The PDK used here is IHP SG13G2 with a modified .lib file: the timing, capacitance and power values were changed, while the .lef, .gds and wire RC files are unchanged. All results below are for the modified .lib, and differ from what the original PDK gives.

===== config.mk =====
export PLATFORM = ihp-sg13g2
export DESIGN_NAME = dm_arbiter_flat
export DESIGN_NICKNAME = d
export VERILOG_FILES = /design/src/rtl/dm_arb_pkg.sv /design/src/rtl/dm_arbiter_if.sv /design/src/rtl/dm_arb_starve.sv /design/src/rtl/dm_arbiter.sv /design/src/flat_wrapper.sv
export SDC_FILE = /design/constraint.sdc
export NUM_CORES = 1
export LEC_CHECK = 0
export BUFFER_PORTS_ARGS = -buffer_cell sg13g2_buf_2
export CAP_MARGIN = 5
export CORE_MARGIN = 20
export CORE_UTILIZATION = 36
export CTS_CLUSTER_DIAMETER = 40
export DETAILED_ROUTE_END_ITERATION = 10
export GPL_TIMING_DRIVEN = 0
export LIB_FILES = /design/modified/sg13g2_stdcell_typ_1p20V_25C.lib
export PLACE_DENSITY = 0.79
export SLEW_MARGIN = 5
export SYNTH_ARGS = -nofsm -noshare
export SYNTH_HDL_FRONTEND = slang
export SYNTH_SLANG_ARGS = --single-unit

===== constraint.sdc =====
create_clock -name clk -period 0.9 [get_ports clk]
set_clock_uncertainty 0.05 [all_clocks]
set_input_delay 0.045 -clock clk [delete_from_list [all_inputs] [get_ports clk]]
set_output_delay 0.045 -clock clk [all_outputs]
set_load 0.05 [all_outputs]

===== src/rtl/dm_arb_pkg.sv =====
// Shared definitions for the data-memory arbiter: address range bound,
// owner encoding, full-word byte enable and the in-range helper.
package dm_arb_pkg;

    localparam int         DM_ADDR_HI = 13;
    localparam logic [3:0] BE_WORD    = 4'b1111;

    typedef enum logic [1:0] {
        OWN_NONE,
        OWN_CPU,
        OWN_DMA
    } owner_t;

    // A byte address maps into the 2048-word array only when its upper bits are zero.
    function automatic logic in_range(input logic [31:0] addr);
        return addr[31:DM_ADDR_HI] == '0;
    endfunction

endpackage


===== src/rtl/dm_arbiter_if.sv =====
// Bus bundle for dm_arbiter: CPU MEM-stage side, DMA requester side and
// the memory port. master = surrounding system, slave = the arbiter.
interface dm_arbiter_if #(
    parameter int AW = 11
);
    logic          cpu_req;
    logic          cpu_we;
    logic [3:0]    cpu_be;
    logic [31:0]   cpu_addr;
    logic [31:0]   cpu_wdata;
    logic          int_req;
    logic          cpu_stall;
    logic [31:0]   cpu_rdata;

    logic          dma_req;
    logic          dma_we;
    logic [31:0]   dma_addr;
    logic [31:0]   dma_wdata;
    logic          dma_gnt;
    logic          dma_rvalid;
    logic [31:0]   dma_rdata;
    logic          dma_err;

    logic          mem_we;
    logic [3:0]    mem_be;
    logic [AW-1:0] mem_addr;
    logic [31:0]   mem_wdata;
    logic [31:0]   mem_rdata;

    modport master (
        output cpu_req, cpu_we, cpu_be, cpu_addr, cpu_wdata, int_req,
        input  cpu_stall, cpu_rdata,
        output dma_req, dma_we, dma_addr, dma_wdata,
        input  dma_gnt, dma_rvalid, dma_rdata, dma_err,
        input  mem_we, mem_be, mem_addr, mem_wdata,
        output mem_rdata
    );

    modport slave (
        input  cpu_req, cpu_we, cpu_be, cpu_addr, cpu_wdata, int_req,
        output cpu_stall, cpu_rdata,
        input  dma_req, dma_we, dma_addr, dma_wdata,
        output dma_gnt, dma_rvalid, dma_rdata, dma_err,
        output mem_we, mem_be, mem_addr, mem_wdata,
        input  mem_rdata
    );

endinterface


===== src/rtl/dm_arb_starve.sv =====
// DMA starvation counter: counts consecutive cycles a DMA request waits
// ungranted, saturating at STARVE_LIMIT, and raises force_dma once reached.
module dm_arb_starve #(
    parameter int STARVE_LIMIT = 4
) (
    input  logic clk,
    input  logic reset,
    input  logic dma_req,
    input  logic dma_gnt,
    output logic force_dma
);

    localparam logic [3:0] LIMIT = 4'(STARVE_LIMIT);

    logic [3:0] wait_cnt;

    // Wait counter: clears when the request is served or withdrawn, else saturating count.
    always_ff @(posedge clk) begin
        if (reset || !dma_req || dma_gnt) begin
            wait_cnt <= '0;
        end else if (wait_cnt < LIMIT) begin
            wait_cnt <= wait_cnt + 4'd1;
        end
    end

    assign force_dma = dma_req && (wait_cnt == LIMIT);

endmodule


===== src/rtl/dm_arbiter.sv =====
// Data-memory port arbiter: CPU MEM stage has fixed priority, a DMA
// requester is forced through after STARVE_LIMIT waiting cycles.
// Optional macro DM_ARBITER_STATS_EN adds stall/grant statistics counters.
module dm_arbiter
    import dm_arb_pkg::*;
#(
    parameter int STARVE_LIMIT = 4,
    parameter int AW           = 11
) (
    input  logic        clk,
    input  logic        reset,
`ifdef DM_ARBITER_STATS_EN
    output logic [31:0] stat_cpu_stall,
    output logic [31:0] stat_dma_gnt,
`endif
    dm_arbiter_if.slave bus
);

    owner_t        owner;
    logic          cpu_in;
    logic          dma_in;
    logic          force_dma;
    logic          gnt;
    logic          stall;
    logic          we;
    logic [3:0]    be;
    logic [AW-1:0] addr;
    logic [31:0]   wdata;
    logic          rvalid_q;
    logic [31:0]   rdata_q;
    logic          err_q;
    logic          unused_addr_lsbs;

    assign cpu_in = bus.cpu_req && in_range(bus.cpu_addr);
    assign dma_in = in_range(bus.dma_addr);
    assign unused_addr_lsbs = ^{bus.cpu_addr[1:0], bus.dma_addr[1:0]};

    dm_arb_starve #(
        .STARVE_LIMIT(STARVE_LIMIT)
    ) u_starve (
        .clk      (clk),
        .reset    (reset),
        .dma_req  (bus.dma_req),
        .dma_gnt  (gnt),
        .force_dma(force_dma)
    );

    // Owner selection: in-range CPU first unless the DMA is being forced through.
    always_comb begin
        owner = OWN_NONE;
        if (cpu_in && !force_dma) begin
            owner = OWN_CPU;
        end else if (bus.dma_req) begin
            owner = OWN_DMA;
        end
    end

    // Memory port controls from the owner; idle keeps the CPU address on the port.
    always_comb begin
        we    = 1'b0;
        be    = bus.cpu_be;
        addr  = bus.cpu_addr[AW+1:2];
        wdata = bus.cpu_wdata;
        unique case (owner)
            OWN_CPU: we = bus.cpu_we && !bus.int_req;
            OWN_DMA: begin
                we    = bus.dma_we && dma_in;
                be    = BE_WORD;
                addr  = bus.dma_addr[AW+1:2];
                wdata = bus.dma_wdata;
            end
            default: ;
        endcase
        // Reset cycle must never commit a write.
        if (reset) begin
            we = 1'b0;
        end
    end

    assign gnt   = (owner == OWN_DMA);
    assign stall = force_dma && cpu_in;

    // DMA return path: read data and rvalid/err pulses registered one cycle after grant.
    always_ff @(posedge clk) begin
        if (reset) begin
            rvalid_q <= 1'b0;
            err_q    <= 1'b0;
            rdata_q  <= '0;
        end else begin
            rvalid_q <= gnt && !bus.dma_we && dma_in;
            err_q    <= gnt && !dma_in;
            if (gnt && !bus.dma_we && dma_in) begin
                rdata_q <= bus.mem_rdata;
            end
        end
    end

    assign bus.cpu_stall  = stall;
    assign bus.cpu_rdata  = bus.mem_rdata;
    assign bus.dma_gnt    = gnt;
    assign bus.dma_rvalid = rvalid_q;
    assign bus.dma_rdata  = rdata_q;
    assign bus.dma_err    = err_q;
    assign bus.mem_we     = we;
    assign bus.mem_be     = be;
    assign bus.mem_addr   = addr;
    assign bus.mem_wdata  = wdata;

`ifdef DM_ARBITER_STATS_EN
    // Statistics: stall and grant cycle counts, free-running modulo 2^32.
    always_ff @(posedge clk) begin
        if (reset) begin
            stat_cpu_stall <= '0;
            stat_dma_gnt   <= '0;
        end else begin
            if (stall) stat_cpu_stall <= stat_cpu_stall + 32'd1;
            if (gnt)   stat_dma_gnt   <= stat_dma_gnt + 32'd1;
        end
    end
`endif

endmodule


===== src/flat_wrapper.sv =====
// flat-port wrapper written by rule: the top's interface ports become plain ports
module dm_arbiter_flat import dm_arb_pkg::*;
#(
    parameter int STARVE_LIMIT = 4,
    parameter int AW           = 11
)
  (clk, reset, bus_cpu_req, bus_cpu_we, bus_cpu_be, bus_cpu_addr, bus_cpu_wdata, bus_int_req, bus_cpu_stall, bus_cpu_rdata, bus_dma_req, bus_dma_we, bus_dma_addr, bus_dma_wdata, bus_dma_gnt, bus_dma_rvalid, bus_dma_rdata, bus_dma_err, bus_mem_we, bus_mem_be, bus_mem_addr, bus_mem_wdata, bus_mem_rdata);
  dm_arbiter_if #(.AW(AW)) bus_i ();
  input  logic clk;
  input  logic reset;
  input wire logic [$bits(bus_i.cpu_req)-1:0] bus_cpu_req;
  input wire logic [$bits(bus_i.cpu_we)-1:0] bus_cpu_we;
  input wire logic [$bits(bus_i.cpu_be)-1:0] bus_cpu_be;
  input wire logic [$bits(bus_i.cpu_addr)-1:0] bus_cpu_addr;
  input wire logic [$bits(bus_i.cpu_wdata)-1:0] bus_cpu_wdata;
  input wire logic [$bits(bus_i.int_req)-1:0] bus_int_req;
  output wire logic [$bits(bus_i.cpu_stall)-1:0] bus_cpu_stall;
  output wire logic [$bits(bus_i.cpu_rdata)-1:0] bus_cpu_rdata;
  input wire logic [$bits(bus_i.dma_req)-1:0] bus_dma_req;
  input wire logic [$bits(bus_i.dma_we)-1:0] bus_dma_we;
  input wire logic [$bits(bus_i.dma_addr)-1:0] bus_dma_addr;
  input wire logic [$bits(bus_i.dma_wdata)-1:0] bus_dma_wdata;
  output wire logic [$bits(bus_i.dma_gnt)-1:0] bus_dma_gnt;
  output wire logic [$bits(bus_i.dma_rvalid)-1:0] bus_dma_rvalid;
  output wire logic [$bits(bus_i.dma_rdata)-1:0] bus_dma_rdata;
  output wire logic [$bits(bus_i.dma_err)-1:0] bus_dma_err;
  output wire logic [$bits(bus_i.mem_we)-1:0] bus_mem_we;
  output wire logic [$bits(bus_i.mem_be)-1:0] bus_mem_be;
  output wire logic [$bits(bus_i.mem_addr)-1:0] bus_mem_addr;
  output wire logic [$bits(bus_i.mem_wdata)-1:0] bus_mem_wdata;
  input wire logic [$bits(bus_i.mem_rdata)-1:0] bus_mem_rdata;
  assign bus_i.cpu_req = bus_cpu_req;
  assign bus_i.cpu_we = bus_cpu_we;
  assign bus_i.cpu_be = bus_cpu_be;
  assign bus_i.cpu_addr = bus_cpu_addr;
  assign bus_i.cpu_wdata = bus_cpu_wdata;
  assign bus_i.int_req = bus_int_req;
  assign bus_cpu_stall = bus_i.cpu_stall;
  assign bus_cpu_rdata = bus_i.cpu_rdata;
  assign bus_i.dma_req = bus_dma_req;
  assign bus_i.dma_we = bus_dma_we;
  assign bus_i.dma_addr = bus_dma_addr;
  assign bus_i.dma_wdata = bus_dma_wdata;
  assign bus_dma_gnt = bus_i.dma_gnt;
  assign bus_dma_rvalid = bus_i.dma_rvalid;
  assign bus_dma_rdata = bus_i.dma_rdata;
  assign bus_dma_err = bus_i.dma_err;
  assign bus_mem_we = bus_i.mem_we;
  assign bus_mem_be = bus_i.mem_be;
  assign bus_mem_addr = bus_i.mem_addr;
  assign bus_mem_wdata = bus_i.mem_wdata;
  assign bus_i.mem_rdata = bus_mem_rdata;
  dm_arbiter #(.STARVE_LIMIT(STARVE_LIMIT), .AW(AW)) u_core (.clk(clk), .reset(reset), .bus(bus_i));
endmodule

===== ihp-sg13g2_excerpts/config.mk =====
# From ihp-sg13g2/config.mk (excerpt)
# The design's config.mk overrides what is set with ?=.
export DONT_USE_CELLS += \
sg13g2_lgcp_1 \
sg13g2_sighold \
sg13g2_slgcp_1 \
sg13g2_dfrbp_2
export IO_PLACER_V ?= Metal2
export IO_PLACER_H ?= Metal3
export CORE_MARGIN ?= 17.5
export PLACE_DENSITY ?= 0.65
export MIN_ROUTING_LAYER    ?= Metal2
export MAX_ROUTING_LAYER    ?= Metal5

===== ihp-sg13g2_excerpts/tech.lef =====
# From ihp-sg13g2/lef/sg13g2_tech.lef (excerpt)
LAYER Metal1
  TYPE ROUTING ;
  DIRECTION HORIZONTAL ;
  PITCH 0.42 ;
  WIDTH 0.16 ;
END Metal1
LAYER Metal2
  TYPE ROUTING ;
  DIRECTION VERTICAL ;
  PITCH 0.48 ;
  WIDTH 0.20 ;
END Metal2
LAYER Metal3
  TYPE ROUTING ;
  DIRECTION HORIZONTAL ;
  PITCH 0.42 ;
  WIDTH 0.20 ;
END Metal3
LAYER Metal4
  TYPE ROUTING ;
  DIRECTION VERTICAL ;
  PITCH 0.48 ;
  WIDTH 0.20 ;
END Metal4
LAYER Metal5
  TYPE ROUTING ;
  DIRECTION HORIZONTAL ;
  PITCH 0.42 ;
  WIDTH 0.20 ;
END Metal5
# From ihp-sg13g2/lef/sg13g2_stdcell.lef (excerpt)
SITE CoreSite
  CLASS CORE ;
  SIZE 0.48 BY 3.78 ;
END CoreSite

===== ihp-sg13g2_excerpts/setRC.tcl =====
# From ihp-sg13g2/setRC.tcl (excerpt)
# kohm/um and pF/um, for estimates until the routed wires are extracted.
set_layer_rc -layer Metal2 -resistance 2.53519E-03 -capacitance 1.69121E-04
set_layer_rc -layer Metal3 -resistance 1.54329E-03 -capacitance 1.82832E-04
set_layer_rc -layer Metal4 -resistance 6.31424E-04 -capacitance 1.66454E-04
set_layer_rc -layer Metal5 -resistance 6.84051E-04 -capacitance 8.57431E-05
set_wire_rc -signal -resistance 2.07259E-03 -capacitance 1.73072E-04
set_wire_rc -clock -resistance 2.48603E-03 -capacitance 1.44812E-04

===== ihp-sg13g2_excerpts/modified/cells.lib =====
/* modified .lib: these are not the original PDK's values */
/* An excerpt, not the whole library; the values are the modified ones that the flow read. Cells:
   for some kinds of gate, the type with the most instances after synthesis of the first run. It
   also covers part of the worst setup path after layout of the first run. Delay tables are given
   for some arcs of that path, cut to the rows and columns near its slews and loads. Where several
   tables fit an arc's edges, the slowest sets its delay; tables that set no delay on this path are
   left out. Further tables are examples, with their first few index points only. Other cells,
   attributes and tables are omitted. */
/* /design/modified/sg13g2_stdcell_typ_1p20V_25C.lib (modified) */
library (sg13g2_stdcell_typ_1p20V_25C) {
  delay_model : table_lookup;
  capacitive_load_unit (1,pf);
  leakage_power_unit : "1pW";
  time_unit : "1ns";
  voltage_unit : "1V";
  nom_voltage : 1.2;
  power_lut_template (POWER_7x7ds1) {
    variable_1 : input_transition_time;
    variable_2 : total_output_net_capacitance;
  }
  lu_table_template (TIMING_DELAY_7x7ds1) {
    variable_1 : input_net_transition;
    variable_2 : total_output_net_capacitance;
  }
  power_lut_template (passive_POWER_7x1ds1) {
    variable_1 : input_transition_time;
  }
  cell (sg13g2_a21oi_1) {
    area : 9.072;
    cell_leakage_power : 123.635;
    pin (Y) {
      direction : "output";
      function : "!((A1*A2)+B1)";
      max_capacitance : 0.3;
      timing () {
        related_pin : "A1";
        timing_sense : negative_unate;
        timing_type : combinational;
        cell_rise (TIMING_DELAY_7x7ds1) {
          index_1 ("0.0186, 0.0966");
          index_2 ("0.001, 0.0234, 0.039");
          values ( \
            "0.0347135, 0.13224, 0.198865", \
            "0.0537594, 0.15626, 0.223198" \
          );
        }
      }
    }
    pin (A1) {
      direction : "input";
      capacitance : 0.00280295;
    }
    pin (A2) {
      direction : "input";
      capacitance : 0.00283603;
    }
    pin (B1) {
      direction : "input";
      capacitance : 0.00267681;
    }
  }
  cell (sg13g2_and3_1) {
    area : 12.7008;
    cell_leakage_power : 115.863;
    pin (X) {
      direction : "output";
      function : "(A*B*C)";
      max_capacitance : 0.3;
      timing () {
        related_pin : "A";
        timing_sense : positive_unate;
        timing_type : combinational;
        cell_rise (TIMING_DELAY_7x7ds1) {
          index_1 ("0.0186, 0.0966");
          index_2 ("0.001, 0.0234, 0.039");
          values ( \
            "0.0863044, 0.158888, 0.201092", \
            "0.116832, 0.189905, 0.232386" \
          );
        }
      }
    }
    pin (A) {
      direction : "input";
      capacitance : 0.00258643;
    }
    pin (B) {
      direction : "input";
      capacitance : 0.0025647;
    }
    pin (C) {
      direction : "input";
      capacitance : 0.00257293;
    }
  }
  cell (sg13g2_buf_1) {
    area : 7.2576;
    cell_leakage_power : 86.0473;
    pin (X) {
      direction : "output";
      function : "A";
      max_capacitance : 0.3;
    }
    pin (A) {
      direction : "input";
      capacitance : 0.00212759;
    }
  }
  cell (sg13g2_buf_8) {
    area : 23.5872;
    pin (X) {
      direction : "output";
      function : "A";
      max_capacitance : 2.4;
      timing () {
        related_pin : "A";
        timing_sense : positive_unate;
        timing_type : combinational;
        cell_fall (TIMING_DELAY_7x7ds1) {
          index_1 ("0.0186, 0.0966");
          index_2 ("0.001, 0.1872, 0.312");
          values ( \
            "0.0592584, 0.120869, 0.154444", \
            "0.0941861, 0.156934, 0.190565" \
          );
        }
      }
    }
    pin (A) {
      direction : "input";
      capacitance : 0.00805183;
    }
  }
  cell (sg13g2_dfrbpq_1) {
    area : 48.9888;
    cell_leakage_power : 673.881;
    pin (Q) {
      direction : "output";
      function : "IQ";
      max_capacitance : 0.3;
    }
    pin (CLK) {
      direction : "input";
      capacitance : 0.00218805;
      internal_power () {
        rise_power (passive_POWER_7x1ds1) {
          index_1 ("0.0186, 0.0966, 0.174");
          values ( \
            "0.00916884, 0.00884821, 0.00887013" \
          );
        }
      }
    }
    pin (D) {
      direction : "input";
      capacitance : 0.0011215;
    }
    pin (RESET_B) {
      direction : "input";
      capacitance : 0.00401846;
    }
    ff (IQ,IQN) {
      clear : "RESET_B'";
      clocked_on : "CLK";
      next_state : "D";
    }
  }
  cell (sg13g2_dfrbpq_2) {
    area : 50.8032;
    pin (Q) {
      direction : "output";
      function : "IQ";
      max_capacitance : 0.6;
      timing () {
        related_pin : "CLK";
        timing_sense : non_unate;
        timing_type : rising_edge;
        cell_fall (TIMING_DELAY_7x7ds1) {
          index_1 ("0.0186, 0.0966");
          index_2 ("0.001, 0.0468");
          values ( \
            "0.0950737, 0.130626", \
            "0.116493, 0.152004" \
          );
        }
      }
    }
    pin (CLK) {
      direction : "input";
      capacitance : 0.00219546;
    }
    pin (D) {
      direction : "input";
      capacitance : 0.00112439;
    }
    pin (RESET_B) {
      direction : "input";
      capacitance : 0.00405327;
    }
    ff (IQ,IQN) {
      clear : "RESET_B'";
      clocked_on : "CLK";
      next_state : "D";
    }
  }
  cell (sg13g2_inv_1) {
    area : 5.4432;
    cell_leakage_power : 90.0946;
    pin (Y) {
      direction : "output";
      function : "!(A)";
      max_capacitance : 0.3;
      timing () {
        related_pin : "A";
        timing_sense : negative_unate;
        timing_type : combinational;
        cell_rise (TIMING_DELAY_7x7ds1) {
          index_1 ("0.0186, 0.0966");
          index_2 ("0.001, 0.0234, 0.039");
          values ( \
            "0.0119275, 0.0492402, 0.0743195", \
            "0.0231034, 0.0738798, 0.0999584" \
          );
        }
      }
    }
    pin (A) {
      direction : "input";
      capacitance : 0.0025807;
    }
  }
  cell (sg13g2_mux2_1) {
    area : 18.144;
    cell_leakage_power : 224.168;
    pin (X) {
      direction : "output";
      function : "(!S*A0)+(S*A1)";
      max_capacitance : 0.3;
      internal_power () {
        related_pin : "S";
        rise_power (POWER_7x7ds1) {
          index_1 ("0.0186, 0.0966");
          index_2 ("0.001, 0.0234, 0.039");
          values ( \
            "0.00698911, 0.00728217, 0.00730335", \
            "0.00691878, 0.00719698, 0.00724195" \
          );
        }
      }
    }
    pin (A0) {
      direction : "input";
      capacitance : 0.00272494;
    }
    pin (A1) {
      direction : "input";
      capacitance : 0.00282692;
    }
    pin (S) {
      direction : "input";
      capacitance : 0.0049493;
    }
  }
  cell (sg13g2_mux2_2) {
    area : 19.9584;
    pin (X) {
      direction : "output";
      function : "(!S*A0)+(S*A1)";
      max_capacitance : 0.6;
      timing () {
        related_pin : "S";
        timing_sense : positive_unate;
        timing_type : combinational;
        when : "(!A0 * A1)";
        cell_fall (TIMING_DELAY_7x7ds1) {
          index_1 ("0.0186, 0.0966");
          index_2 ("0.001, 0.0468");
          values ( \
            "0.0776154, 0.124859", \
            "0.096468, 0.143708" \
          );
        }
      }
    }
    pin (A0) {
      direction : "input";
      capacitance : 0.00271664;
    }
    pin (A1) {
      direction : "input";
      capacitance : 0.00281776;
    }
    pin (S) {
      direction : "input";
      capacitance : 0.00494134;
    }
  }
  cell (sg13g2_nand2b_1) {
    area : 9.072;
    pin (Y) {
      direction : "output";
      function : "!(!A_N*B)";
      max_capacitance : 0.3;
      timing () {
        related_pin : "A_N";
        timing_sense : positive_unate;
        timing_type : combinational;
        cell_fall (TIMING_DELAY_7x7ds1) {
          index_1 ("0.0186, 0.0966");
          index_2 ("0.001, 0.0234");
          values ( \
            "0.0507467, 0.128536", \
            "0.0768351, 0.155104" \
          );
        }
      }
    }
    pin (A_N) {
      direction : "input";
      capacitance : 0.00210765;
    }
    pin (B) {
      direction : "input";
      capacitance : 0.00284385;
    }
  }
  cell (sg13g2_nand4_1) {
    area : 10.8864;
    cell_leakage_power : 79.6675;
    pin (Y) {
      direction : "output";
      function : "!(A*B*C*D)";
      max_capacitance : 0.3;
      internal_power () {
        related_pin : "D";
        rise_power (POWER_7x7ds1) {
          index_1 ("0.0186, 0.0966");
          index_2 ("0.001, 0.0234, 0.039");
          values ( \
            "0.00224156, 0.00220555, 0.00220299", \
            "0.00204737, 0.00212565, 0.00207668" \
          );
        }
      }
    }
    pin (A) {
      direction : "input";
      capacitance : 0.00269877;
    }
    pin (B) {
      direction : "input";
      capacitance : 0.00282972;
    }
    pin (C) {
      direction : "input";
      capacitance : 0.00284733;
    }
    pin (D) {
      direction : "input";
      capacitance : 0.00281938;
    }
  }
  cell (sg13g2_nor4_1) {
    area : 10.8864;
    cell_leakage_power : 93.7761;
    pin (Y) {
      direction : "output";
      function : "!(A+B+C+D)";
      max_capacitance : 0.3;
    }
    pin (A) {
      direction : "input";
      capacitance : 0.00203099;
    }
    pin (B) {
      direction : "input";
      capacitance : 0.00204204;
    }
    pin (C) {
      direction : "input";
      capacitance : 0.00202118;
    }
    pin (D) {
      direction : "input";
      capacitance : 0.00192616;
    }
  }
  cell (sg13g2_nor4_2) {
    area : 21.7728;
    pin (Y) {
      direction : "output";
      function : "!(A+B+C+D)";
      max_capacitance : 0.6;
      timing () {
        related_pin : "D";
        timing_sense : negative_unate;
        timing_type : combinational;
        cell_rise (TIMING_DELAY_7x7ds1) {
          index_1 ("0.0186, 0.0966");
          index_2 ("0.001, 0.0468, 0.078");
          values ( \
            "0.0622659, 0.339914, 0.524625", \
            "0.0865372, 0.365531, 0.550956" \
          );
        }
      }
    }
    pin (A) {
      direction : "input";
      capacitance : 0.00391604;
    }
    pin (B) {
      direction : "input";
      capacitance : 0.00388767;
    }
    pin (C) {
      direction : "input";
      capacitance : 0.003857;
    }
    pin (D) {
      direction : "input";
      capacitance : 0.0037631;
    }
  }
  cell (sg13g2_o21ai_1) {
    area : 9.072;
    cell_leakage_power : 117.775;
    pin (Y) {
      direction : "output";
      function : "!((A1+A2)*B1)";
      max_capacitance : 0.3;
      timing () {
        related_pin : "A1";
        timing_sense : negative_unate;
        timing_type : combinational;
        cell_rise (TIMING_DELAY_7x7ds1) {
          index_1 ("0.0186, 0.0966");
          index_2 ("0.001, 0.0234");
          values ( \
            "0.0447838, 0.14983", \
            "0.0638834, 0.171541" \
          );
        }
      }
    }
    pin (A1) {
      direction : "input";
      capacitance : 0.00269724;
    }
    pin (A2) {
      direction : "input";
      capacitance : 0.00267248;
    }
    pin (B1) {
      direction : "input";
      capacitance : 0.0025677;
    }
  }
  cell (sg13g2_or3_1) {
    area : 12.7008;
    pin (X) {
      direction : "output";
      function : "(A+B+C)";
      max_capacitance : 0.3;
      timing () {
        related_pin : "B";
        timing_sense : positive_unate;
        timing_type : combinational;
        cell_rise (TIMING_DELAY_7x7ds1) {
          index_1 ("0.0186, 0.0966, 0.174, 0.3294");
          index_2 ("0.001, 0.0234, 0.039");
          values ( \
            "0.0421193, 0.087484, 0.117072", \
            "0.0685746, 0.114363, 0.14397", \
            "0.0860377, 0.132697, 0.162275", \
            "0.111423, 0.159669, 0.1894" \
          );
        }
      }
    }
    pin (A) {
      direction : "input";
      capacitance : 0.00186785;
    }
    pin (B) {
      direction : "input";
      capacitance : 0.00181989;
    }
    pin (C) {
      direction : "input";
      capacitance : 0.00173022;
    }
  }
  cell (sg13g2_or4_1) {
    area : 14.5152;
    cell_leakage_power : 157.618;
    pin (X) {
      direction : "output";
      function : "(A+B+C+D)";
      max_capacitance : 0.3;
    }
    pin (A) {
      direction : "input";
      capacitance : 0.00186325;
    }
    pin (B) {
      direction : "input";
      capacitance : 0.00179795;
    }
    pin (C) {
      direction : "input";
      capacitance : 0.00177436;
    }
    pin (D) {
      direction : "input";
      capacitance : 0.00171525;
    }
  }
  cell (sg13g2_tiehi) {
    area : 7.2576;
    cell_leakage_power : 70.8406;
    pin (L_HI) {
      direction : "output";
      function : "1";
    }
  }
  cell (sg13g2_xnor2_1) {
    area : 14.5152;
    cell_leakage_power : 229.825;
    pin (Y) {
      direction : "output";
      function : "!(A^B)";
      max_capacitance : 0.3;
      timing () {
        related_pin : "A";
        timing_sense : non_unate;
        timing_type : combinational;
        cell_rise (TIMING_DELAY_7x7ds1) {
          index_1 ("0.0186, 0.0966");
          index_2 ("0.001, 0.0234");
          values ( \
            "0.0516763, 0.177094", \
            "0.0778409, 0.207654" \
          );
        }
      }
    }
    pin (A) {
      direction : "input";
      capacitance : 0.00444121;
    }
    pin (B) {
      direction : "input";
      capacitance : 0.00401976;
    }
  }
}

(results with the modified .lib)
* Use of the excerpt's cells after synthesis of the first run
** Instances and area
- buf_1 :: number 45, area of all instances 326.6 µm²
- mux2_1 :: number 43, area of all instances 780.2 µm²
- dfrbpq_1 :: number 38, area of all instances 1861.6 µm²
- nand4_1 :: number 34, area of all instances 370.1 µm²
- a21oi_1 :: number 34, area of all instances 308.4 µm²
- o21ai_1 :: number 32, area of all instances 290.3 µm²
- buf_8 :: number 10, area of all instances 235.9 µm²
- nor4_1 :: number 7, area of all instances 76.2 µm²
- nand2b_1 :: number 6, area of all instances 54.4 µm²
- nor4_2 :: number 3, area of all instances 65.3 µm²
- and3_1 :: number 2, area of all instances 25.4 µm²
- inv_1 :: number 2, area of all instances 10.9 µm²
- or4_1 :: number 1, area of all instances 14.5 µm²
- xnor2_1 :: number 1, area of all instances 14.5 µm²
- or3_1 :: number 1, area of all instances 12.7 µm²
- tiehi :: number 1, area of all instances 7.3 µm²
- other types (12) :: number 27, area of all instances 352.0 µm²
- total :: number 287, area of all instances 4806.3 µm²

* Slew, load and delay along the final worst setup path of the first run
Loads are pin plus wire capacitance. Wire resistance can move a delay away from a plain table lookup.
** Launch
- Kind :: flip-flop to output port
- Launch clock arrival :: 0.2073 ns
** Arc by arc
- dfrbpq_2 :: arc CLK to Q, transitions rise to fall, input wire delay 0.0000 ns, slew at the input 0.0355 ns, fanout 2, load 0.0065 pF, cell delay 0.1040 ns
- nand2b_1 :: arc A_N to Y, transitions fall to fall, input wire delay 0.0000 ns, slew at the input 0.0140 ns, fanout 1, load 0.0076 pF, cell delay 0.0722 ns
- nor4_2 :: arc D to Y, transitions fall to rise, input wire delay 0.0001 ns, slew at the input 0.0467 ns, fanout 2, load 0.0082 pF, cell delay 0.1149 ns
- or3_1 :: arc B to X, transitions rise to rise, input wire delay 0.0001 ns, slew at the input 0.1290 ns, fanout 2, load 0.0182 pF, cell delay 0.1110 ns
- nand2_2 :: arc A to Y, transitions rise to fall, input wire delay 0.0004 ns, slew at the input 0.0564 ns, fanout 2, load 0.0265 pF, cell delay 0.0803 ns
- buf_16 :: arc A to X, transitions fall to fall, input wire delay 0.0004 ns, slew at the input 0.0751 ns, fanout 2, load 0.0202 pF, cell delay 0.0878 ns
- buf_16 :: arc A to X, transitions fall to fall, input wire delay 0.0002 ns, slew at the input 0.0204 ns, fanout 3, load 0.0485 pF, cell delay 0.0679 ns
- buf_16 :: arc A to X, transitions fall to fall, input wire delay 0.0011 ns, slew at the input 0.0231 ns, fanout 2, load 0.0396 pF, cell delay 0.0676 ns
- buf_16 :: arc A to X, transitions fall to fall, input wire delay 0.0008 ns, slew at the input 0.0218 ns, fanout 8, load 0.0625 pF, cell delay 0.0708 ns
- mux2_2 :: arc S to X, transitions fall to fall, input wire delay 0.0006 ns, slew at the input 0.0253 ns, fanout 1, load 0.0176 pF, cell delay 0.0962 ns
- buf_8 :: arc A to X, transitions fall to fall, input wire delay 0.0006 ns, slew at the input 0.0342 ns, fanout 1, load 0.0596 pF, cell delay 0.0848 ns
** At the end point
- Data arrival time :: 1.1709 ns
- Required time :: 0.8050 ns
- Path slack :: -0.3659 ns

(results with the modified .lib)
==> flow_summary.json, run 1 <==
{
  "number_of_filler_instances_in_the_final_layout": 410,
  "cts_num_sinks": 38,
  "critPathKind": "reg -> out",
  "area_of_combinational_cells_with_multiple_inputs_mm2": 0.00228,
  "cts_tree": "built",
  "report.final.slew_viol_count": 0,
  "worstSkewPairLatency_ns": 0.21,
  "fin_nets": 870,
  "cp-start-kind": "register",
  "grt_pass1_vias": 3872,
  "drtPass1Iterations": 4,
  "max_freq_mhz": 790,
  "first_iteration_detailed_routing_drc_count": 304,
  "post_drt_via_cell_ratio": 5.77,
  "initial_core_util": 0.381,
  "number_of_max_fanout_violations_in_the_final_report": 0,
  "finalCriticalPeriod_ns": 1.27,
  "grt_pass1_wl_um": 32600,
  "max-slew-margin-rel": 0.931,
  "critical-path-max-stage-delay_ns": 0.11,
  "holdCritPathClass": "in -> reg",
  "synth.yosys.seq_area_share": 0.387,
  "layout.cells.most_common_list": "sg13g2_buf_2, sg13g2_buf_1, sg13g2_buf_8",
  "layout.core_utilization": 0.851,
  "grt.total_usage": 0.127,
  "critical-path-top-cell-by-count": "sg13g2_buf_16",
  "number_of_antenna_violations_at_the_first_check_in_global_routing": 0,
  "timing.critical_path.to_type": "primary output",
  "finalSetupViolCount": 84,
  "synthesis.yosys.warnings": 1,
  "grt_setup_unrepaired": "true",
  "power_leakage_uw": 0.254,
  "gp_congestion": 0.641,
  "detail_route.wirelength_um": 25100,
  "netlist_area_mm2": 0.00481,
  "clock_h_tree_levels": 3,
  "crit_arrival_ns": 1.17,
  "layout.cells.most_common": "sg13g2_buf_2",
  "ys_ff_latch": 38,
  "max-clock-path-buffers": 2,
  "hold_viol_final": 0,
  "worst_ir_drop_vdd_mv": 4.48,
  "slowest_stage": "sg13g2_nor4_2",
  "synthesis.instances": 287,
  "drt-wirelength-per-cell_um": 35.9,
  "detailed_place_hpwl_um": 17300,
  "antenna_left": 0,
  "globalRoute.totalOverflow": 0,
  "outcome": "finished, violations left",
  "netlist.area_leader.share": 0.387,
  "failed_checks": "negative setup slack",
  "min_path_cells": 2,
  "dp_slack_ns": -0.750,
  "regArea_mm2": 0.00186,
  "pwr_density_cell_mw_per_mm2": 408,
  "io_buffer_count": 280,
  "antenna_cells": 0,
  "r2r_worst_path_depth": 13,
  "synth_area_leader_cell": "sg13g2_dfrbpq_1",
  "timing.critical_path.required_ns": 0.81,
  "timing_worst_slew_pin_value_ns": 0.172,
  "clock_pin_slew_of_the_registers_on_the_worst_case_setup_and_hold_paths_ns": 0.04,
  "die_h_um": 156,
  "max_cap_viol_count": 0,
  "grt_max_degree": 9,
  "nWellTaps": 0,
  "io_pins": 287,
  "die-area_mm2": 0.0242,
  "min_period_over_period": 1.41,
  "critical_path.cell_chain": "nand2b_1 > nor4_2 > or3_1 > nand2_2 > buf_16 > buf_16 > buf_16 > buf_16 > mux2_2 > buf_8",
  "area_delta_synth_final_pct": 124,
  "post_synth_main_area_contributors": "sg13g2_dfrbpq_1, sg13g2_mux2_1, sg13g2_nand4_1",
  "netlist-cell-type-count": 28,
  "post_route_cells_drive_above_1_share": 0.534,
  "die_w_um": 156,
  "mean_instance_size_in_the_synthesized_netlist_um2": 16.7,
  "postLayoutSetupSlackWorst_ns": -0.366,
  "route.vias.total": 4033,
  "placement_rows": 29,
  "core_region_area_mm2": 0.0126,
  "numCtsBuffers": 9,
  "crit_fanout": 8,
  "route.detailed.drc": 0,
  "cts_root_buf": "sg13g2_buf_4"
}
layer usage:
metal | share of wire | GRT usage | wire [µm]
Metal2 | 0.59 | 0.365 | 14800
Metal3 | 0.35 | 0.164 | 8870
Metal4 | 0.057 | 0.00421 | 1420
Metal5 | 0.00032 | 0 | 8
power by group:
part / internal (µW) / total (µW) / switching [µW]
Combinational: 904 / 1670 / 768
Clock: 425 / 820 / 395
Sequential: 1890 / 1890 / 0.570
Total: 3220 / 4390 / 1160
sequential cells by signal, indices dropped and copies added (netlist names):
| register | cells |
|---|---|
| u_core.bus.dma_rdata | 32 |
| u_core.u_starve.wait_cnt | 4 |
| u_core.bus.dma_err | 1 |
| u_core.bus.dma_rvalid | 1 |
area by class of cell:
class,instances,share of cell area
timing repair buffer,366,0.493
inverter,3,0.00220
tie,38,0.0257
sequential,38,0.173
clock buffer,11,0.0138
multi-input combinational,184,0.212
buffer,59,0.0799
metrics by stage:
stage | instance area [µm²] | TNS (ns) | cells | hold slack, ns | power (µW)
floorplan | 5110 | -0.267 | 324 | 0.0705 | 2540
global placement | 7650 | -11.12 | 604 | 0.115 | 2990
detailed placement | 7820 | -36.07 | 628 | 0.119 | 3020
CTS | 9850 | -20.00 | 687 | 0.00114 | 4230
global route | 10700 | -27.33 | 699 | 0.000292 | 4510
finish | 10700 | -22.27 | 699 | 0.00939 | 4390
logic make-up (layout without fill, tap and decap cells):
group	Yosys count	in the layout	share of synthesized area
compound gates	66	66	0.125
xor+xnor	2	2	0.00604
buf+inv	64	439	0.155
flops	38	38	0.387
mux	43	43	0.162
other cells	1	38	0.00151
simple gates	73	73	0.163
critical path: cells and delay by family, from the launching register on:
family,cells,cell delay (ns)
flops,1,0.10
buf+inv,5,0.38
mux,1,0.10
simple gates,4,0.37
path summary, 6_finish.rpt:
check | from | endpoint | slack, ns
max reg2reg | u_core.u_starve.wait_cnt[1] | u_core.bus.dma_rdata[1] | -0.31
min reg2reg | u_core.bus.dma_rdata[12] | u_core.bus.dma_rdata[12] | 0.13
max | u_core.u_starve.wait_cnt[1] | bus_mem_wdata[21] | -0.37
min | reset | u_core.bus.dma_err | 0.009
cells in the mapped netlist, drive strengths merged:
cell,count
nand4,34
a21oi,34
inv,3
or4,1
buf,61
nor2,7
nor3,4
or3,1
nand3,1
nand2b,6
nand3b,1
nor2b,2
nor4,10
xnor2,1
mux2,43
xor2,1
nand2,4
tiehi,1
o21ai,32
dfrbpq,38
and3,2
timing repair:
action,in CTS,in global routing
hold buffers,35,0
hold endpoints to repair,33,0
setup endpoints to repair,87,88
setup buffers,13,16
pin swaps,16,59
gates resized for setup,159,61
Note: power is estimated with default switching activity, not from simulation.
==> inputs of run 2 (changes only) <==
- CORE_ASPECT_RATIO: not set -> 0.6
- PLACE_DENSITY: 0.79 -> not set
- PLACE_DENSITY_LB_ADDON: not set -> 0.15
(results with the modified .lib)
==> run 2 against run 1 <==
The run still ends with negative setup slack unresolved. First-iteration DRC count is 14% lower. Die area up 1.3%. Largest power group unchanged. Final area is 3.3% lower. Hold slack better by 0.043 ns. Critical path type unchanged. Clock-buffer cell count unchanged.
==> flow_summary.json, run 2 (synthesis gave the netlist of run 1 again) <==
{
  "timing_worst_slew_pin_value_ns": 0.185,
  "holdCritPathClass": "in -> reg",
  "area_delta_synth_final_pct": 116,
  "pwr_density_cell_mw_per_mm2": 457,
  "power_leakage_uw": 0.254,
  "cts_num_sinks": 38,
  "drtPass1Iterations": 4,
  "detailroute.wirelength.metal3_um": 9350,
  "globalRoute.totalOverflow": 0,
  "largest_reg_flops": 32,
  "max_freq_mhz": 805,
  "cts_root_buf": "sg13g2_buf_8",
  "core_region_area_mm2": 0.0124,
  "clock_pin_slew_of_the_registers_on_the_worst_case_setup_and_hold_paths_ns": 0.02,
  "die_w_um": 189,
  "failed_checks": "negative setup slack",
  "max-slew-margin-rel": 0.926,
  "nWellTaps": 0,
  "detailed_place_hpwl_um": 17100,
  "postLayoutSetupSlackWorst_ns": -0.343,
  "numCtsBuffers": 9,
  "initial_core_util": 0.388,
  "worstSkewPairLatency_ns": 0.15,
  "die_h_um": 130,
  "min_period_over_period": 1.38,
  "max-clock-path-buffers": 2,
  "antenna_left": 0,
  "die-area_mm2": 0.0245,
  "gp_congestion": 0.635,
  "hold_viol_final": 0,
  "finalSetupViolCount": 84,
  "layout.cells.most_common_list": "sg13g2_buf_2, sg13g2_buf_8, sg13g2_buf_1",
  "first_iteration_detailed_routing_drc_count": 261,
  "cts_tree": "built",
  "timing.critical_path.required_ns": 0.81,
  "crit_arrival_ns": 1.15,
  "grt_pass1_wl_um": 30800,
  "layout.cells.most_common": "sg13g2_buf_2",
  "grt_pass1_vias": 3834,
  "number_of_filler_instances_in_the_final_layout": 418,
  "route.vias.total": 3732,
  "grt_setup_unrepaired": "true",
  "drt-wirelength-per-cell_um": 34.3,
  "crit_fanout": 8,
  "placement_rows": 22,
  "detailroute.wirelength.metal4_um": 715,
  "critical_path.cell_chain": "nand2b_1 > nor4_2 > or3_2 > nand2_2 > buf_16 > buf_16 > buf_16 > buf_16 > mux2_2 > buf_16",
  "critical-path-max-stage-delay_ns": 0.14,
  "wl_metal2_um": 13700,
  "post_route_cells_drive_above_1_share": 0.532,
  "fin_nets": 865,
  "cp-start-kind": "register",
  "dp_slack_ns": -0.792,
  "detail_route.wirelength_um": 23800,
  "io_buffer_count": 280,
  "outcome": "finished, violations left",
  "report.final.slew_viol_count": 0,
  "number_of_antenna_violations_at_the_first_check_in_global_routing": 0,
  "rr_startpoint": "u_core.u_starve.wait_cnt[1]",
  "grt.total_usage": 0.116,
  "max_cap_viol_count": 0,
  "slowest_stage": "sg13g2_nor4_2",
  "io_pins": 287,
  "hold_path_startpoint": "reset",
  "critPathKind": "reg -> out",
  "antenna_cells": 0,
  "post_drt_via_cell_ratio": 5.38,
  "critical-path-top-cell-by-count": "sg13g2_buf_16",
  "grt_max_degree": 9,
  "worst_setup_path_startpoint": "u_core.u_starve.wait_cnt[1]",
  "clock_h_tree_levels": 3,
  "timing.critical_path.to_type": "primary output",
  "worst_ir_drop_vdd_mv": 15.6,
  "finalCriticalPeriod_ns": 1.24,
  "route.detailed.drc": 0,
  "layout.core_utilization": 0.840,
  "number_of_max_fanout_violations_in_the_final_report": 0
}
-- run 2: changes by cell type in the layout (fill, tap and decap cells not counted) --
cell / previous run / this run
sg13g2_dlygate4sd3_1: 35 / 34
sg13g2_buf_4: 10 / 1
sg13g2_mux2_2: 17 / 15
sg13g2_dfrbpq_2: 1 / 2
sg13g2_buf_8: 58 / 80
sg13g2_mux2_1: 26 / 28
sg13g2_or3_1: 1 / 0
sg13g2_or3_2: 0 / 1
sg13g2_dfrbpq_1: 37 / 36
sg13g2_buf_16: 36 / 20
sg13g2_buf_2: 238 / 236
sg13g2_nor4_2: 6 / 7
sg13g2_nor4_1: 4 / 3
sg13g2_buf_1: 59 / 60
-- run 2: path summary, 6_finish.rpt --
path	depth (start not counted)	to	slack, ns
hold / removal	2	u_core.bus.dma_rdata[23]	0.05
setup reg to reg	10	u_core.bus.dma_rdata[13]	-0.19
setup / recovery	10	bus_mem_wdata[28]	-0.34
hold reg to reg	2	u_core.bus.dma_rdata[7]	0.12
-- run 2: metal layers --
| layer | track usage | vias to the layer above | part of all wire |
|---|---|---|---|
| Metal2 | 0.303 | 1776 | 0.58 |
| Metal1 | - | 1832 | - |
| Metal4 | 0.00346 | 0 | 0.030 |
| Metal5 | 0 | - | 0 |
| Metal3 | 0.178 | 124 | 0.39 |
-- run 2: report_power, final --
| group | total (µW) | internal [µW] | switching (µW) |
|---|---|---|---|
| clock | 1230 | 806 | 425 |
| sequential | 1900 | 1900 | 0.444 |
| combinational | 1620 | 876 | 742 |
| total | 4750 | 3580 | 1170 |
-- run 2: stage by stage --
stage	instances	TNS [ns]	total power [µW]	cell area (µm²)	hold slack [ns]
6_report	694	-17.77	4750	10400	0.0520
4_1_cts	688	-20.22	4630	9920	0.0516
3_3_place_gp	604	-12.93	3000	7650	0.117
3_5_place_dp	628	-39.85	3020	7820	0.118
5_1_grt	694	-22.29	4880	10400	0.0575
2_1_floorplan	324	-0.267	2540	5110	0.0705
-- run 2: repair_timing --
item / CTS / global route
setup endpoints to repair: 86 / 86
cloned: 0 / 0
hold buffers: 34 / 0
hold endpoints to repair: 33 / 0
pin swaps: 30 / 25
setup buffers: 17 / 13
gates resized for setup: 165 / 49
-- run 2: final cells by class --
type	count	area, µm²	area share
Multi-Input combinational cell	184	2290	0.220
Buffer	56	766	0.0737
Inverter	3	23.6	0.00227
Sequential cell	38	1870	0.179
Timing Repair Buffer	364	4940	0.476
Tie cell	38	276	0.0265
Clock buffer	11	230	0.0222
-- run 2: critical path: cells and delay by family, from the launching register on --
kind          cells  cell delay, ns
simple gates      4            0.42
buf+inv           5            0.38
flops             1            0.10
mux               1            0.10
==> inputs of run 3 (changes only) <==
- BUFFER_PORTS_ARGS: -buffer_cell sg13g2_buf_2 -> -buffer_cell sg13g2_buf_1
(results with the modified .lib)
==> run 3 against run 2 <==
Largest cell class unchanged. Highest routed layer is now Metal5. Sequential power hardly changed. The run still ends with negative setup slack unresolved. Clock-buffer cell count stayed put. Core utilization is 5.5 points lower. Largest power group unchanged. Combinational power is 9.9% lower. Critical path type unchanged.
==> flow_summary.json, run 3 (synthesis gave the netlist of run 1 again) <==
{
  "number_of_max_fanout_violations_in_the_final_report": 0,
  "max_freq_mhz": 826,
  "max-clock-path-buffers": 2,
  "cts_tree": "built",
  "globalRoute.totalOverflow": 0,
  "hold_viol_final": 0,
  "gp_congestion": 0.646,
  "final_cell_count_no_fill": 696,
  "timing.critical_path.to_type": "primary output",
  "finalSetupViolCount": 81,
  "die-area_mm2": 0.0245,
  "cts_root_buf": "sg13g2_buf_8",
  "cts_num_sinks": 38,
  "number_of_antenna_violations_at_the_first_check_in_global_routing": 0,
  "detailroute.wirelength.metal4_um": 856,
  "grt.total_usage": 0.111,
  "route.detailed.drc": 0,
  "antenna_cells": 0,
  "max_cap_viol_count": 0,
  "largest_reg_flops": 32,
  "area_delta_synth_final_pct": 102,
  "route.vias.total": 3659,
  "post_drt_via_cell_ratio": 5.26,
  "fin_nets": 867,
  "numCtsBuffers": 9,
  "die_h_um": 130,
  "crit_fanout": 8,
  "detailroute.wirelength.metal3_um": 8950,
  "initial_core_util": 0.388,
  "power_leakage_uw": 0.277,
  "crit_arrival_ns": 1.12,
  "fin_total_pwr_uw": 4580,
  "grt_pass1_wl_um": 29700,
  "antenna_left": 0,
  "report.final.slew_viol_count": 0,
  "detailed_place_hpwl_um": 16700,
  "max-slew-margin-rel": 0.906,
  "io_buffer_count": 280,
  "finalCriticalPeriod_ns": 1.21,
  "post_route_cells_drive_above_1_share": 0.203,
  "cp-start-kind": "register",
  "worst_ir_drop_vdd_mv": 9.17,
  "timing_worst_slew_pin_value_ns": 0.237,
  "io_pins": 287,
  "postLayoutSetupSlackWorst_ns": -0.310,
  "nWellTaps": 0,
  "timing.critical_path.required_ns": 0.81,
  "wl_metal2_um": 12300,
  "failed_checks": "negative setup slack",
  "critPathKind": "reg -> out",
  "detail_route.wirelength_um": 22100,
  "placedCellCount": 628,
  "pwr_density_cell_mw_per_mm2": 472,
  "r2r_worst_path_depth": 9,
  "layout.cells.most_common": "sg13g2_buf_1",
  "min_path_cells": 3,
  "layout.cells.most_common_list": "sg13g2_buf_1, sg13g2_buf_8, sg13g2_tiehi",
  "placement_rows": 22,
  "grt_max_degree": 9,
  "grt_pass1_vias": 3782,
  "worstSkewPairLatency_ns": 0.15,
  "clock_pin_slew_of_the_registers_on_the_worst_case_setup_and_hold_paths_ns": 0.03,
  "holdCritPathClass": "in -> reg",
  "outcome": "finished, violations left",
  "grt_setup_unrepaired": "true",
  "clock_h_tree_levels": 3,
  "drt-wirelength-per-cell_um": 31.8,
  "die_w_um": 189,
  "min_period_over_period": 1.34,
  "worst_hold_slack_ns": 0.00960,
  "first_iteration_detailed_routing_drc_count": 213,
  "core_region_area_mm2": 0.0124,
  "drtPass1Iterations": 4
}
-- run 3: changes by cell type in the layout (fill, tap and decap cells not counted), sizes merged --
cell,previous run,this run
dlygate4sd3,34,33
buf,397,400
-- run 3: repair_timing --
item	in CTS	in global routing
resized for setup	208	35
setup endpoints to repair	87	88
pin swaps	14	11
endpoints found under the hold margin	30	0
hold buffers	33	0
setup buffers	15	16
-- run 3: final timing paths --
check                                                  from  slack, ns                       end
worst max-delay path            u_core.u_starve.wait_cnt[1]      -0.31         bus_mem_wdata[26]
worst min-delay path                      bus_mem_rdata[17]       0.01  u_core.bus.dma_rdata[17]
worst min register to register     u_core.bus.dma_rdata[19]       0.12  u_core.bus.dma_rdata[19]
worst max register to register  u_core.u_starve.wait_cnt[1]      -0.10   u_core.bus.dma_rdata[4]
-- run 3: report_power, final --
group / total (µW) / internal (µW) / switching [µW]
registers: 1900 / 1900 / 0.309
logic: 1460 / 742 / 722
clock network: 1220 / 806 / 409
total: 4580 / 3450 / 1130
-- run 3: metal layers --
metal / vias up / share of wire / GRT usage
Metal2: 1708 / 0.56 / 0.292
Metal3: 117 / 0.40 / 0.169
Metal1: 1832 / - / -
Metal5: - / 0.00045 / 0
Metal4: 2 / 0.039 / 0.00365
-- run 3: critical path, stage by stage, from the launching register on --
cell             delay, ns
sg13g2_dfrbpq_2       0.10
sg13g2_nand2b_1       0.07
sg13g2_nor4_2         0.13
sg13g2_or3_1          0.12
sg13g2_nand2_2        0.08
sg13g2_buf_16         0.09
sg13g2_buf_16         0.07
sg13g2_buf_16         0.07
sg13g2_buf_16         0.07
sg13g2_mux2_2         0.10
sg13g2_buf_16         0.08
-- run 3: layout make-up --
| class | instances | area, µm² |
|---|---|---|
| clock buffer | 11 | 230 |
| tie | 38 | 276 |
| sequential | 38 | 1870 |
| timing repair buffer | 365 | 4290 |
| fill | 505 | 2660 |
| buffer | 57 | 742 |
| multi-input combinational | 184 | 2290 |
| inverter | 3 | 23.6 |
-- run 3: through the flow --
step	setup WS, ns	util	area [µm²]	setup TNS (ns)
after floorplan	-0.0527	-	5110	-0.267
after global placement	-0.269	0.577	7140	-14.65
after detailed placement	-0.818	0.591	7310	-40.36
after CTS	-0.379	0.761	9410	-18.94
after global routing	-0.404	0.785	9720	-22.74
final	-0.310	0.785	9720	-15.42
